===== config.mk =====
export PLATFORM = asap7
export DESIGN_NAME = morse_timing_config_flat
export DESIGN_NICKNAME = d
export VERILOG_FILES = /design/src/rtl/morse_timing_config_if.sv /design/src/rtl/morse_timing_config.sv /design/src/flat_wrapper.sv
export SDC_FILE = /design/constraint.sdc
export NUM_CORES = 1
export LEC_CHECK = 0
export BUFFER_PORTS_ARGS = -buffer_cell BUFx2_ASAP7_75t_R
export CAP_MARGIN = 10
export CORE_MARGIN = 1
export CORE_UTILIZATION = 25
export CORNER = BC
export DETAILED_ROUTE_END_ITERATION = 7
export PLACE_DENSITY = 0.53
export SLEW_MARGIN = 15
export SYNTH_ARGS = -nofsm -noshare
export SYNTH_HDL_FRONTEND = slang
export SYNTH_SLANG_ARGS = --single-unit

===== constraint.sdc =====
# times in ps, capacitances in fF
create_clock -name clk -period 290 [get_ports clk]
set_input_delay 87 -clock clk [delete_from_list [all_inputs] [get_ports clk]]
set_output_delay 87 -clock clk [all_outputs]
set_load 5 [all_outputs]

===== src/rtl/morse_timing_config_if.sv =====
// Menu-side configuration bus for the Morse keyer timing store.
// The menu selects an index, reads back its BCD value and strobes in new values.
interface morse_timing_config_if #(
    parameter int UNIT_BCD_W = 6
);
    logic [2:0]              selected_index;
    logic [4*UNIT_BCD_W-1:0] selected_value;
    logic [4*UNIT_BCD_W-1:0] selected_new_value;
    logic                    selected_set;

    modport master (
        output selected_index,
        output selected_new_value,
        output selected_set,
        input  selected_value
    );

    modport slave (
        input  selected_index,
        input  selected_new_value,
        input  selected_set,
        output selected_value
    );
endinterface


===== src/rtl/morse_timing_config.sv =====
// BCD configuration store for dit/dah/word durations with a digit-serial
// BCD-to-binary converter feeding the timing generator's tick counts.
module morse_timing_config #(
    parameter int                      UNIT_BCD_W   = 6,
    parameter int                      BIN_W        = 20,
    parameter logic [4*UNIT_BCD_W-1:0] DIT_DEFAULT  = 24'h000100,
    parameter logic [4*UNIT_BCD_W-1:0] DAH_DEFAULT  = 24'h000300,
    parameter logic [4*UNIT_BCD_W-1:0] WORD_DEFAULT = 24'h000700
) (
    input  logic                        clk,
    input  logic                        rst_n,
    input  logic                        ce,
    morse_timing_config_if.slave        conf,
    output logic [BIN_W-1:0]            dit_ticks,
    output logic [BIN_W-1:0]            dah_ticks,
    output logic [BIN_W-1:0]            word_ticks,
    output logic                        ticks_valid,
    output logic                        busy
);
    localparam int DW    = 4 * UNIT_BCD_W;
    localparam int CNT_W = $clog2(UNIT_BCD_W + 1);

    typedef enum logic [1:0] {IDLE, CONV, COMMIT} state_t;

    state_t           state, state_nxt;
    logic [DW-1:0]    cfg [3];
    logic [2:0]       dirty, dirty_nxt;
    logic [2:0]       we;
    logic             new_ok;
    logic [1:0]       sel, cur;
    logic [DW-1:0]    snap;
    logic [BIN_W-1:0] acc, acc_step;
    logic [CNT_W-1:0] cnt;
    logic             start;

    // A write is accepted only if every nibble is a legal BCD digit.
    always_comb begin
        // NOTE: every variable written here gets a default first, so no latch is inferred.
        new_ok = 1'b1;
        for (int i = 0; i < UNIT_BCD_W; i++) begin
            if (conf.selected_new_value[4*i +: 4] > 4'd9) new_ok = 1'b0;
        end
    end

    always_comb begin
        for (int i = 0; i < 3; i++) begin
            we[i] = ce && conf.selected_set && new_ok && (conf.selected_index == 3'(i));
        end
    end

    always_comb begin
        case (conf.selected_index)
            3'd0:    conf.selected_value = cfg[0];
            3'd1:    conf.selected_value = cfg[1];
            3'd2:    conf.selected_value = cfg[2];
            default: conf.selected_value = '0;
        endcase
    end

    always_comb begin
        if (dirty[0])      sel = 2'd0;
        else if (dirty[1]) sel = 2'd1;
        else               sel = 2'd2;
    end

    assign start = (state == IDLE) && (dirty != 3'b000);

    // The write strobe is applied after IDLE's clear so a same-edge write keeps the bit set.
    always_comb begin
        dirty_nxt = dirty;
        if (start) dirty_nxt[sel] = 1'b0;
        dirty_nxt = dirty_nxt | we;
    end

    assign acc_step = (acc << 3) + (acc << 1) + {{(BIN_W-4){1'b0}}, snap[DW-1 -: 4]};

    always_comb begin
        state_nxt = state;
        case (state)
            IDLE:    if (dirty != 3'b000) state_nxt = CONV;
            CONV:    if (cnt == '0) state_nxt = COMMIT;
            COMMIT:  state_nxt = IDLE;
            default: state_nxt = IDLE;
        endcase
    end

    always_ff @(posedge clk or negedge rst_n) begin
        // NOTE: sequential state uses non-blocking assignments so every register samples pre-edge values.
        if (!rst_n)  state <= IDLE;
        else if (ce) state <= state_nxt;
    end

    // cfg is reset like any other register because the defaults are its power-on contents.
    always_ff @(posedge clk or negedge rst_n) begin
        if (!rst_n) begin
            cfg[0]     <= DIT_DEFAULT;
            cfg[1]     <= DAH_DEFAULT;
            cfg[2]     <= WORD_DEFAULT;
            dirty      <= 3'b111;
            cur        <= 2'd0;
            snap       <= '0;
            acc        <= '0;
            cnt        <= '0;
            dit_ticks  <= '0;
            dah_ticks  <= '0;
            word_ticks <= '0;
        end else if (ce) begin
            for (int i = 0; i < 3; i++) begin
                if (we[i]) cfg[i] <= conf.selected_new_value;
            end
            dirty <= dirty_nxt;
            case (state)
                IDLE: begin
                    if (start) begin
                        cur  <= sel;
                        snap <= cfg[sel];
                        acc  <= '0;
                        cnt  <= CNT_W'(UNIT_BCD_W);
                    end
                end
                CONV: begin
                    if (cnt != '0) begin
                        acc  <= acc_step;
                        snap <= snap << 4;
                        cnt  <= cnt - CNT_W'(1);
                    end else begin
                        // All digits folded in; publish the result as the FSM enters COMMIT.
                        case (cur)
                            2'd0:    dit_ticks  <= acc;
                            2'd1:    dah_ticks  <= acc;
                            default: word_ticks <= acc;
                        endcase
                    end
                end
                default: ;
            endcase
        end
    end

    assign ticks_valid = (dirty == 3'b000) && (state == IDLE);
    assign busy        = (state != IDLE);

endmodule

===== src/flat_wrapper.sv =====
// flat-port wrapper written by rule: the top's interface ports become plain ports
module morse_timing_config_flat 
#(
    parameter int                      UNIT_BCD_W   = 6,
    parameter int                      BIN_W        = 20,
    parameter logic [4*UNIT_BCD_W-1:0] DIT_DEFAULT  = 24'h000100,
    parameter logic [4*UNIT_BCD_W-1:0] DAH_DEFAULT  = 24'h000300,
    parameter logic [4*UNIT_BCD_W-1:0] WORD_DEFAULT = 24'h000700
)
  (clk, rst_n, ce, dit_ticks, dah_ticks, word_ticks, ticks_valid, busy, conf_selected_index, conf_selected_new_value, conf_selected_set, conf_selected_value);
  morse_timing_config_if #(.UNIT_BCD_W(UNIT_BCD_W)) conf_i ();
  input  logic clk;
  input  logic rst_n;
  input  logic ce;
  output logic [BIN_W-1:0] dit_ticks;
  output logic [BIN_W-1:0] dah_ticks;
  output logic [BIN_W-1:0] word_ticks;
  output logic ticks_valid;
  output logic busy;
  input wire logic [$bits(conf_i.selected_index)-1:0] conf_selected_index;
  input wire logic [$bits(conf_i.selected_new_value)-1:0] conf_selected_new_value;
  input wire logic [$bits(conf_i.selected_set)-1:0] conf_selected_set;
  output wire logic [$bits(conf_i.selected_value)-1:0] conf_selected_value;
  assign conf_i.selected_index = conf_selected_index;
  assign conf_i.selected_new_value = conf_selected_new_value;
  assign conf_i.selected_set = conf_selected_set;
  assign conf_selected_value = conf_i.selected_value;
  morse_timing_config #(.UNIT_BCD_W(UNIT_BCD_W), .BIN_W(BIN_W), .DIT_DEFAULT(DIT_DEFAULT), .DAH_DEFAULT(DAH_DEFAULT), .WORD_DEFAULT(WORD_DEFAULT)) u_core (.clk(clk), .rst_n(rst_n), .ce(ce), .conf(conf_i), .dit_ticks(dit_ticks), .dah_ticks(dah_ticks), .word_ticks(word_ticks), .ticks_valid(ticks_valid), .busy(busy));
endmodule

Yosys cells after proc, flatten, opt, wreduce, memory -nomap -nowiden. Cells that the tools add are included.

Flip-flop bits (word level): 186. Output and inout port bits: 86. Logic and storage cells: 92.

Add/subtract/negate cells: 3. Magnitude comparators: 9. Equal/unequal tests: 8. Muxes and demuxes: 27. Bitwise operators: 6. Reduce and logical (&&, ||, !) cells: 27.

Operator list (number): 24-bit 2-to-1 mux (4); 24-bit one-hot mux with 3 select lines (1); 24-bit binary-select mux with 2-bit select (1); 24-bit one-hot mux with 2 select lines (1); 20-bit 2-to-1 mux (2); 20-bit one-hot mux with 2 select lines (1); 4-bit > comparator (second input constant) (6); 20-bit adder (1); 20-bit by 4-bit adder with 20-bit output (1); 4-bit AND reduction (4); 3-bit zero test (3); 3-bit 2-to-1 mux (3); 1-bit logical AND (8); 2-bit 2-to-1 mux (4); 2-bit by 1-bit != test with 1-bit output (second input constant) (4); 1-bit 2-to-1 mux (7); 3-bit one-hot mux with 2 select lines (1); 2-bit AND reduction (3); 3-bit AND reduction (2); 3-bit nonzero test (2); 2-bit by 1-bit equality test with 1-bit output (second input constant) (2); 2-bit zero test (2); 2-bit one-hot mux with 2 select lines (1); 2-bit nonzero test (2); other kinds (13) (14).

Depth between registers and ports, before layout. Gate-level depths: netlist (run 1).

Word-level depth: 10. Depth in mapped cells: 13. Depth with buffers taken out: 12.

Worst setup path after synthesis (run 1). Ideal clock, no wire load.

Kind: register to register. From: reg u_core.acc[2]. To: reg u_core.acc[18]. Setup time: 15.7 ps. Arrival time: 310.6 ps. Required time: 274.3 ps. Path slack: -36.3 ps. Stages on the path, launching flop included: 11. Buffers on the path: 0. Path through: DFFASRHQNx1 FAx1 FAx1 INVx1 OA211x2 AO221x1 AOI221x1 OA211x2 AO22x2 XNOR2x1 OAI22x1.

Longest elaborated chain between the ends: 4.

RTL lines: start: declaration (RTL line morse_timing_config.sv:32) `logic [BIN_W-1:0] acc, acc_step;`; start signal: assignment (RTL line morse_timing_config.sv:123) `acc <= acc_step;`; 20-bit adder (RTL line morse_timing_config.sv:75) `assign acc_step = (acc << 3) + (acc << 1) + {{(BIN_W-4){1'b0}}, snap[DW-1 -: 4]};`; 20-bit by 4-bit adder with 20-bit output (RTL line morse_timing_config.sv:75); 20-bit 2-to-1 mux (RTL line morse_timing_config.sv:122) `if (cnt != '0) begin`; 20-bit one-hot mux with 2 select lines (RTL line morse_timing_config.sv:112) `case (state)`.

Every way passes these cells. The select of a mux whose other input is x is not followed. A chain may end at the register's enable or synchronous reset.

Worst setup path in the final report (run 1).
From: reg u_core.acc[0]. To: reg u_core.acc[18].

Same word-level chain as after synthesis.

==> results of run 1 <==
cell usage after synthesis (25+ instances only):
master and count:
AND2x2_ASAP7_75t_R 70, AND3x1_ASAP7_75t_R 28, AO21x1_ASAP7_75t_R 135, AOI21x1_ASAP7_75t_R 31
BUFx2_ASAP7_75t_R 81, DFFASRHQNx1_ASAP7_75t_R 186, INVx1_ASAP7_75t_R 95, NAND2x1_ASAP7_75t_R 104
NOR2x1_ASAP7_75t_R 83, OA211x2_ASAP7_75t_R 30, OA21x2_ASAP7_75t_R 121, OA22x2_ASAP7_75t_R 25
OR2x2_ASAP7_75t_R 37, OR3x1_ASAP7_75t_R 28, XNOR2x2_ASAP7_75t_R 26
registers in the layout, summed over array words and instances (netlist names):
| signal | flops |
|---|---|
| u_core.acc | 20 |
| u_core.dit_ticks | 20 |
| u_core.word_ticks | 20 |
| u_core.snap | 24 |
| u_core.state | 2 |
| u_core.cfg | 72 |
| u_core.cnt | 3 |
| u_core.dirty | 3 |
| u_core.cur | 2 |
| u_core.dah_ticks | 20 |
stage by stage:
step	setup WS (ps)	hold slack, ps
final	-20.1	34.6
after global routing	-29.5	29.7
after CTS	-17.4	33.7
after detailed placement	-26.9	39.6
after global placement	-24.6	39.4
after floorplan	-25.0	38.1
final timing paths:
path	slack [ps]	end
hold / removal	35	u_core.cfg[28]
max in group asynchronous	153	u_core.cfg[23]
setup reg to reg	-20	u_core.acc[18]
setup / recovery	-20	u_core.acc[18]
min in group asynchronous	38	u_core.dit_ticks[12]
hold reg to reg	40	u_core.word_ticks[17]
layer usage:
| layer | up-vias | track usage | wire length, um |
|---|---|---|---|
| M1 | 4399 | - | - |
| M2 | 6856 | 0.151 | 1690 |
| M3 | 483 | 0.124 | 1980 |
| M4 | 74 | 0.0179 | 260 |
| M5 | 0 | 0.0153 | 89 |
| M6 | 0 | 0 | 0 |
| M7 | - | 0 | 0 |
cell families after synthesis:
| group | Yosys count | share of synthesized area |
|---|---|---|
| AO/OA/AOI/OAI | 390 | 0.251 |
| AND/OR/NAND/NOR | 360 | 0.192 |
| buffers and inverters | 191 | 0.0719 |
| flip-flops | 186 | 0.426 |
| XOR/XNOR | 48 | 0.0472 |
| adder cells (fa/ha/maj) | 12 | 0.0108 |
| other | 1 | 0.000264 |
repair_timing:
action	in CTS	in global routing
endpoints found under the setup margin	15	31
gates cloned	1	2
gates resized for setup	8	21
pin swaps	7	6
setup buffers	1	26
critical path: cells and delay by family (launching register included):
| kind | cells | cell delay (ps) |
|---|---|---|
| compound gates | 5 | 105 |
| xor+xnor | 1 | 16 |
| fa+ha+maj | 2 | 42 |
| buf+inv | 3 | 45 |
| flops | 1 | 49 |
| simple gates | 2 | 34 |
power groups by stage:
| stage | Clock (mW) | Combinational (mW) | Sequential, mW |
|---|---|---|---|
| finish | 1.07 | 2.33 | 1.50 |
| global route | 1.13 | 2.43 | 1.51 |
| CTS | 1.09 | 2.33 | 1.50 |
| detailed placement | 0 | 2.32 | 1.52 |
| global placement | 0 | 2.31 | 1.52 |
| floorplan | 0 | 1.97 | 1.45 |
area by class of cell:
| class | count | area, um^2 | share of cell area |
|---|---|---|---|
| well taps | 236 | 6.88 | 0.0344 |
| multi-input cells | 810 | 83.1 | 0.415 |
| flip-flops and latches | 186 | 70.5 | 0.352 |
| repair buffers | 219 | 19.1 | 0.0955 |
| clock inverters | 12 | 2.26 | 0.0113 |
| clock buffers | 20 | 5.89 | 0.0294 |
| tie cells | 186 | 8.14 | 0.0407 |
| inverters | 95 | 4.18 | 0.0209 |
==> impl_summary.md, run 1 <==
Outcome
The flow ran to the end, but the final reports show violations. The checks that failed: setup timing.

Clocking
The clock passes through at most 2 buffers. TritonCTS built the clock tree. The clock network latency to the later pin of the worst-skew pair is 67 ps. In this run the clock root is driven by a BUFx8_ASAP7_75t_R. The number of CTS-inserted buffers is 17. The count of H-tree levels built during CTS is 4. The clock slew at the register clock pins of the worst setup and hold paths is 13 ps. The total number of clock tree sinks is 186. The number of hold buffers added after CTS was 0.

STA
The transition time of the tightest slew-check pin is 123 ps. Across the routed clock network, the largest skew measured is 12.1 ps. Of the available clock period, the critical path in the final layout requires 1.07. The max-slew violation count is 0. The number of failing setup endpoints in the final timing report is 5. The number of failing hold endpoints at the final stage is 0. Setup repair after global routing could not meet its margin everywhere. Setup slack on the critical path of the routed design comes to -20.1 ps. The post-route minimum period is 310 ps. The tightest slew margin relative to the limit is 0.615.

The achievable frequency is 3.22 GHz. For the final routed database, the setup TNS stands at -67.3 ps.

Detailed routing
The number of remaining DRC errors is 0. The routed layout has 11.8k vias. After the first detailed-routing iteration, the DRC count stood at 334. The number of iterations in the first detailed-routing pass is 4. The routed via count divided by cell count is 6.70. The average routed wire per standard cell is 2.28 um. The routed wire length is 4.02 mm.

The detail route stage leaves a number of antenna-violating nets equal to 0.

Synth
The synthesized design spends more area on one cell type than any other, namely DFFASRHQNx1_ASAP7_75t_R. The post-synthesis sequential area ratio is 0.426. The share of synthesized area in the top cell type comes to 0.426. Sorting the synthesized cells by area gives the leading types as DFFASRHQNx1_ASAP7_75t_R, OA21x2_ASAP7_75t_R, AO21x1_ASAP7_75t_R. The synthesized instance count is 1188.

Of all flip-flops after synthesis, the portion carrying an async set or reset was 1.00. The synthesized netlist occupies a cell area of 165 um^2. The main flop type after synthesis is DFFASRHQNx1_ASAP7_75t_R. The synthesized design contains 186 register bits.

The post-synthesis cell type count is 38. Dividing the synthesized area by the synthesized cell count gives 0.139 um^2. For this run, the number of Yosys warnings is 1.

Hold path
The worst hold path passes through 2 cells. The classification of the worst-slack hold path is input pin to flop. The startpoint of the tightest hold check path is conf_selected_new_value[4].

Power
The switching share of total power is 0.388. The clock group share of total power is 0.219. The static leakage is 120 nW.

The total power is 4.90 mW. The fraction of power consumed by combinational cells is 0.476. The proportion of power drawn by flip-flops and latches is 0.305.

The cell area power density is 24500 mW/mm^2. For this design the total switching power over the nets is 1.90 mW. The internal power consumption is 3.00 mW. The worst-case IR drop observed on VDD is 0.00780 V.

Cells and area
The post-route core utilization is 0.307. In the layout the commonest cells are DFFASRHQNx1_ASAP7_75t_R, TIEHIx1_ASAP7_75t_R, AO21x1_ASAP7_75t_R. The number of antenna diodes in the final layout is 0.

Of the cells placed in the final design, the portion with a size suffix greater than 1 is 0.386. The post-synthesis to final-layout area growth is 20.9%. The finished layout holds 1764 standard cells, fillers aside. The number of nets in the layout is 1549. The filler cell count is 3135. Once layout is done, the placed cells without fillers occupy 200 um^2.

Global routing
Across every metal layer, demand over resource in global routing totals 0.0629. The first global-routing pass estimated 6.04 mm of wire. The number of global-route vias before repair is 10.5k. The total overflow left after global routing is 0.

Entering global routing, the biggest net connects 41 pins.

Setup path
Tracing the worst setup path back leads to its startpoint at u_core.acc[0]. The arrival time at the worst endpoint is 355 ps. The startpoint identified for the worst register-to-register timing path is u_core.acc[0]. The worst register-to-register path has a depth of 13. The type of destination of the critical path is a flop.

The highest net fanout along the worst path is 3. For this run, the slowest stage of the critical path takes 49 ps. The worst setup path is launched from a flop. The signal on the critical path passes through BUFx3 > OR2x2 > OR2x2 > INVx1 > FAx1 > INVx1 > MAJx2 > AO221x1 > AOI221x1 > OA211x2 > AO22x2 > XNOR2x1 > OAI22x1. For this design, the slowest cell found on the critical path is DFFASRHQNx1_ASAP7_75t_R. At the worst endpoint, the required time is 335 ps. The critical path is of the flop to flop type.

Floorplan
The starting utilization of the core area is 0.254. From left edge to right edge, the die measures 27.7 um. The die footprint is 769 um^2.

The number of standard-cell rows in the floorplan is 94. The total I/O pin count is 117. The overall die height is 27.7 um.

After floorplanning, the core was sized to cover 651 um^2.

Place
The post-placement cell count is 1702. The number of input and output port buffers inserted is 116. The final weighted congestion of routability-driven global placement is 0.523.

Summing all placed instances gives a cell area of 189 um^2. The HPWL after detailed placement is 2.79 mm.

Flow run
The number of max-cap violations is 0.
Power figures use the tool's default switching activity.
==> run 2, diff against run 1 <==
--- a/config.mk
+++ b/config.mk
@@ -11,7 +11,7 @@
 export CORE_UTILIZATION = 25
 export CORNER = BC
 export DETAILED_ROUTE_END_ITERATION = 7
-export PLACE_DENSITY = 0.53
+export PLACE_DENSITY = 0.41
 export SLEW_MARGIN = 15
 export SYNTH_ARGS = -nofsm -noshare
 export SYNTH_HDL_FRONTEND = slang
==> constraint.sdc (replaced) <==
# times in ps, capacitances in fF
create_clock -name clk -period 290 [get_ports clk]
set_input_delay 87 -clock clk [delete_from_list [all_inputs] [get_ports clk]]
set_output_delay 87 -clock clk [all_outputs]
set_load 2 [all_outputs]
==> impl_summary.md, run 2 (synthesis gave the netlist of run 1 again) <==
Clocking
TritonCTS built the clock tree. The clock drives 186 sinks. CTS placed an instance of BUFx8_ASAP7_75t_R at the clock tree root. The later pin in the worst-skew pair is clocked with a latency of 66 ps.

The count of H-tree levels built during CTS is 4. The clock slew at the register clock pins of the worst setup and hold paths is 14 ps. The maximum buffer depth of the clock tree is 2. Clock tree synthesis inserted a total of 17 buffers.

Detailed routing
The M4 routed wirelength is 194 um. The number of remaining DRC errors is 0. The count of nets left with antenna violations once routing finished came out at 0. The routed length on M2 is 1.80 mm. The number of vias in the routed layout is 11.6k.

The routed wire length is 4.20 mm. After detailed routing, the average wire length per cell comes to 2.42 um. In the routed layout, each cell is associated on average with a via count of 6.64. The detailed router finished its first iteration with 265 violations. The detailed-routed wire length on M3 is 2.11 mm.

The number of iterations in the first detailed-routing pass is 3.

STA
The worst setup slack after layout is -2.92 ps. The part of the cycle the worst path needs is 1.01. Setup repair after global routing could not meet its margin everywhere. The worst-case clock skew is 8.16 ps. The transition time of the tightest slew-check pin is 123 ps. The number of failing hold endpoints at the final stage is 0. Adding up every negative setup slack in the final design gives -4.88 ps. Across all hold checks on the routed design, the worst slack comes to 30.8 ps. The smallest clock period supported by the final layout is computed as 293 ps. Setup violations remaining at the end of the flow were counted as 2. The achievable frequency is 3.41 GHz. The max-slew violation count came to 0. Headroom to the max-slew limit came out at 0.616.

Global routing
The maximum number of pins on one net before global-route repair is 59. The residual overflow from global routing is 0. The number of global-route vias before repair is 10.6k. The wire length of the first global-routing pass is 6.30 mm. Across every metal layer, demand over resource in global routing totals 0.0666.

Place
The worst setup timing slack at the placement stage is -7.76 ps. The post-placement cell count is 1703. The number of input and output port buffers inserted is 116. The post-place instance area is 189 um^2.

At the end of routability-driven placement, the weighted congestion stood at 0.529. The detailed placer's ending HPWL is 2.95 mm.

Power
VDD sags by at most 0.00744 V. Summed over all cells, the static leakage comes to 118 nW. The net switching power is 1.77 mW. Of the total power, the share spent switching nets is 0.371. The share of total power dissipated in the clock network is 0.230. The internal portion of the total power is 2.99 mW.

The fraction of power consumed by combinational cells is 0.455. Power spread over the standard cell area amounts to 24000 mW/mm^2. Power comes to 4.76 mW. The share of total power dissipated in sequential elements is 0.315.

Cells and area
The post-route core utilization is 0.305. For this run, the post-layout net count is 1525. The final design instance area without fill is 199 um^2.

0 antenna diodes ended up in the layout. The post-synthesis to final-layout area growth is 20.0%. The library cells used most frequently in the layout, excluding fill and tap cells, are DFFASRHQNx1_ASAP7_75t_R, TIEHIx1_ASAP7_75t_R, AO21x1_ASAP7_75t_R. The register with the most flip-flops is u_core.cfg.

The share of final-layout standard cells stronger than drive strength 1 is 0.377. The largest registers in the layout are u_core.cfg (72), u_core.snap (24). The number of standard cells in the final layout excluding fillers is 1740.

The register with the most flip-flops in the layout has 72 of them.

Setup path
STA puts the critical path data required time at 334 ps. The type of destination of the critical path is a flop. The element type at the critical path start is a flop.

For the worst setup path, the data arrival time is 337 ps. The highest net fanout along the worst path is 3. The critical path is of the flop to flop type.

Flow run
Max-cap violations in this run came to 0.

Floorplan
The die covers 769 um^2. In this run the standard cell core region covers 651 um^2. 117 I/O pins were placed. The width of the chip is 27.7 um. The initial utilization of the core area, before any placement, comes to 0.254. The number of standard-cell rows in the floorplan is 94. The overall die height is 27.7 um.

Outcome
The run finished, with violations left. The final reports fail on setup timing.

Hold path
The classification of the worst-slack hold path is input pin to async pin.
## run 2: cell types whose count changed in the layout (fill, tap and decap cells not counted), sizes merged
cell / previous run / this run
INV: 102 / 100
CKINVDC: 5 / 8
BUF: 239 / 214
## run 2: cell type report
class                      count  area, um^2
clock inverter                13        3.13
multi-input combinational    810        83.1
sequential                   186        70.5
clock buffer                  19        5.77
tie                          186        8.14
tap                          236        6.88
fill                        3194         452
timing repair buffer         195        16.8
inverter                      95        4.20
## run 2: per-layer routing
metal,GRT usage,share of wire,vias up
M7,0,0,-
M6,0,0,0
M5,0.0152,0.023,0
M4,0.0175,0.046,80
M3,0.135,0.50,385
M2,0.157,0.43,6737
M1,-,-,4350
## run 2: critical path, stage by stage (launching register included)
cell and delay, ps:
DFFASRHQNx1_ASAP7_75t_R 47, BUFx3_ASAP7_75t_R 18, OR2x2_ASAP7_75t_R 17, OR2x2_ASAP7_75t_R 18, INVx2_ASAP7_75t_R 7, FAx1_ASAP7_75t_R 17, INVx1_ASAP7_75t_R 15, MAJx2_ASAP7_75t_R 19
AO221x1_ASAP7_75t_R 21, AOI221x1_ASAP7_75t_R 15, OA211x2_ASAP7_75t_R 30, AO22x2_ASAP7_75t_R 22, XNOR2x1_ASAP7_75t_R 16, OAI22x1_ASAP7_75t_R 10
## run 2: what timing repair did
action,in CTS,in global routing
setup endpoints to repair,3,19
endpoints found under the hold margin,0,0
gates cloned,0,2
setup buffers,2,1
pin swaps,11,7
hold buffers,0,0
gates resized for setup,1,8
## run 2: worst paths after layout
| path | start | endpoint | slack (ps) | cells after the start |
|---|---|---|---|---|
| max in group asynchronous | rst_n | u_core.dirty[2] | 187 | 2 |
| setup reg to reg | u_core.acc[0] | u_core.acc[18] | -3 | 13 |
| hold / removal | rst_n | u_core.cfg[2] | 31 | 1 |
| hold reg to reg | u_core.word_ticks[18] | u_core.word_ticks[18] | 39 | 1 |
| min in group clk | conf_selected_new_value[8] | u_core.cfg[32] | 35 | 2 |
| setup / recovery | u_core.acc[0] | u_core.acc[18] | -3 | 13 |
## run 2: power groups by stage
| stage | clock (mW) | combinational [mW] | sequential, mW |
|---|---|---|---|
| after floorplan | 0 | 1.81 | 1.45 |
| after global placement | 0 | 2.18 | 1.52 |
| after detailed placement | 0 | 2.18 | 1.52 |
| after CTS | 1.12 | 2.19 | 1.50 |
| after global routing | 1.15 | 2.27 | 1.52 |
| final | 1.10 | 2.16 | 1.50 |
==> run 3, diff against run 2 <==
==> constraint.sdc (replaced) <==
# times in ps, capacitances in fF
create_clock -name clk -period 290 [get_ports clk]
set_input_delay 87 -clock clk [delete_from_list [all_inputs] [get_ports clk]]
set_output_delay 87 -clock clk [all_outputs]
set_load 0.5 [all_outputs]
==> impl_summary.md, run 3 (synthesis gave the netlist of run 1 again) <==
Outcome
The run finished, with violations left. The checks that failed: setup timing.

Setup path
The highest net fanout along the worst path is 3. The type of destination of the critical path is a flop. The highest-delay cell along the critical path is DFFASRHQNx1_ASAP7_75t_R. The maximum single-stage delay on the critical path is 47 ps. The worst path required time is 334 ps. The worst setup path category is flop to flop. The most common cell type on the critical path is OR2x2_ASAP7_75t_R.

At the worst endpoint, the arrival time is 337 ps. The element type at the critical path start is a flop. Traced cell by cell, the critical path runs through BUFx3 > OR2x2 > OR2x2 > INVx2 > FAx1 > INVx1 > MAJx2 > AO221x1 > AOI221x1 > OA211x2 > AO22x2 > XNOR2x1 > OAI22x1.

Cells and area
The share of final-layout standard cells stronger than drive strength 1 is 0.377. The post-synthesis to final-layout area growth is 19.0%. In the final layout, the registers with the most flip-flops are u_core.cfg (72), u_core.snap (24). Measured on the finished design, the core utilization comes to 0.302. The final layout contains 1525 nets. The register with the most flip-flops in the final layout is u_core.cfg. After routing the design area is 197 um^2.

The top cell types in the final layout, fill and taps aside, are DFFASRHQNx1_ASAP7_75t_R, TIEHIx1_ASAP7_75t_R, AO21x1_ASAP7_75t_R. The flip-flop count of the largest register after layout is 72. The number of antenna cells inserted is 0. The number of standard cells in the final layout excluding fillers is 1740.

Floorplan
Measured along the x axis, the die boundary spans 27.7 um. The starting utilization of the core area is 0.254. The die footprint is 769 um^2.

The core region area is 651 um^2. In this run the vertical extent of the chip is 27.7 um. The floorplan has 94 rows. The total I/O pin count is 117.

Power
The cell area power density is 23500 mW/mm^2. In this run the static leakage power is 118 nW. The worst-case IR drop observed on VDD is 0.00754 V.

Global routing
The residual overflow from global routing is 0. For this run, the total global-route usage over all layers was measured as 0.0671. The wire length of the first global-routing pass is 6.31 mm. The maximum number of pins on one net before global-route repair is 59. The number of global-route vias before repair is 10.6k.

Detailed routing
The average routed wire per standard cell is 2.43 um. The number of antenna-violating nets in the routed design is 0. The routed length on M2 is 1.82 mm.

The routed wire length is 4.22 mm. The routed layout has 11.6k vias. Routed signal wires occupy layers up through M5.

The number of remaining DRC errors is 0. Detailed routing placed a total of 2.11 mm of wire on M3. The number of iterations in the first detailed-routing pass is 4.

For this block, the initial DRC count from the detailed router was 248. Summed over all nets, wire length on M4 after detailed routing comes to 192 um. Dividing the detail-routed via count by the number of cells gives 6.65.

Clocking
After clock tree synthesis, the clock-pin slew on the worst setup and hold paths is 13 ps. TritonCTS built the clock tree. Clock tree synthesis inserted a total of 17 buffers. In this run the number of H-tree levels came out at 4. The root buffer cell is BUFx8_ASAP7_75t_R.

The total number of clock tree sinks is 186. The maximum buffer depth of the clock tree is 2. The later pin in the worst-skew pair is clocked with a latency of 66 ps.

STA
The post-route minimum period is 293 ps. The transition time of the tightest slew-check pin is 121 ps. Final hold analysis gives a worst-case slack of 37.6 ps. In the finished design, the share of the clock period the worst path needs comes to 1.01. On the final layout, the worst clock skew is 7.95 ps.

The number of failing setup endpoints in the final timing report is 2. Static timing analysis puts the maximum clock frequency at 3.41 GHz. Setup repair after global routing could not meet its margin everywhere. The number of failing hold endpoints at the final stage is 0. The max-slew violation count is 0. The tightest slew margin relative to the limit is 0.621. The worst setup slack after layout is -3.45 ps.

Place
The post-place instance area is 189 um^2. The post-placement cell count is 1704. OpenSTA, run right after detailed placement, puts the worst setup slack at -7.74 ps.

The number of input and output port buffers inserted is 116. The final weighted congestion of routability-driven global placement is 0.531. Detailed placement finished with a half-perimeter wire length of 2.95 mm.

Hold path
The classification of the worst-slack hold path is input pin to flop.

Flow run
The number of max-cap violations is 0.
run 3: cell types whose count changed in the layout (fill, tap and decap cells not counted), sizes merged:
cell / previous run / this run
CKINVDC: 8 / 2
INV: 100 / 106
run 3: worst max-delay path, delay by kind of cell, from the launching register on:
kind,cells,cell delay [ps]
adder cells (fa/ha/maj),2,34
buffers and inverters,3,39
AO/OA/AOI/OAI,5,100
flip-flops,1,47
XOR/XNOR,1,16
AND/OR/NAND/NOR,2,35
run 3: layout make-up:
| cell class | instances | area [um^2] |
|---|---|---|
| clock buffers | 19 | 5.61 |
| clock inverters | 13 | 1.69 |
| fillers | 3192 | 454 |
| inverters | 95 | 4.18 |
| multi-input cells | 810 | 83.1 |
| flip-flops and latches | 186 | 70.5 |
| well taps | 236 | 6.88 |
| tie cells | 186 | 8.14 |
| repair buffers | 195 | 16.7 |
run 3: per-layer routing:
metal  vias to the layer above  track usage
M1                        4347            -
M2                        6759        0.157
M3                         373        0.137
M4                          89       0.0178
M5                           0       0.0160
M6                           0            0
M7                           -            0
run 3: stage by stage:
step                setup TNS (ps)  total power [mW]
global route                 -56.2              4.82
detailed placement           -11.2              3.62
floorplan                    -82.8              3.18
CTS                          -4.28              4.68
global placement             -8.42              3.62
finish                       -5.03              4.63
run 3: final timing paths:
path	start	to	slack [ps]	cells after the start
hold / removal	conf_selected_new_value[10]	u_core.cfg[34]	38	2
hold reg to reg	u_core.word_ticks[4]	u_core.word_ticks[4]	39	1
setup / recovery	u_core.acc[0]	u_core.acc[18]	-3	13
min in group asynchronous	rst_n	u_core.acc[0]	47	2
setup reg to reg	u_core.acc[0]	u_core.acc[18]	-3	13
max in group asynchronous	rst_n	u_core.cfg[32]	195	2
run 3: power breakdown:
group	total [mW]	switching, mW	internal, mW	leakage, nW
registers	1.50	0.233	1.27	21.9
clock network	1.05	0.457	0.588	6.65
logic	2.08	0.975	1.11	89.2
total	4.63	1.67	2.96	118
run 3: timing repair:
item	CTS	global route
setup buffers	2	0
resized for setup	1	7
cloned	0	2
pin swaps	9	4
hold buffers	0	0
endpoints found under the setup margin	3	19
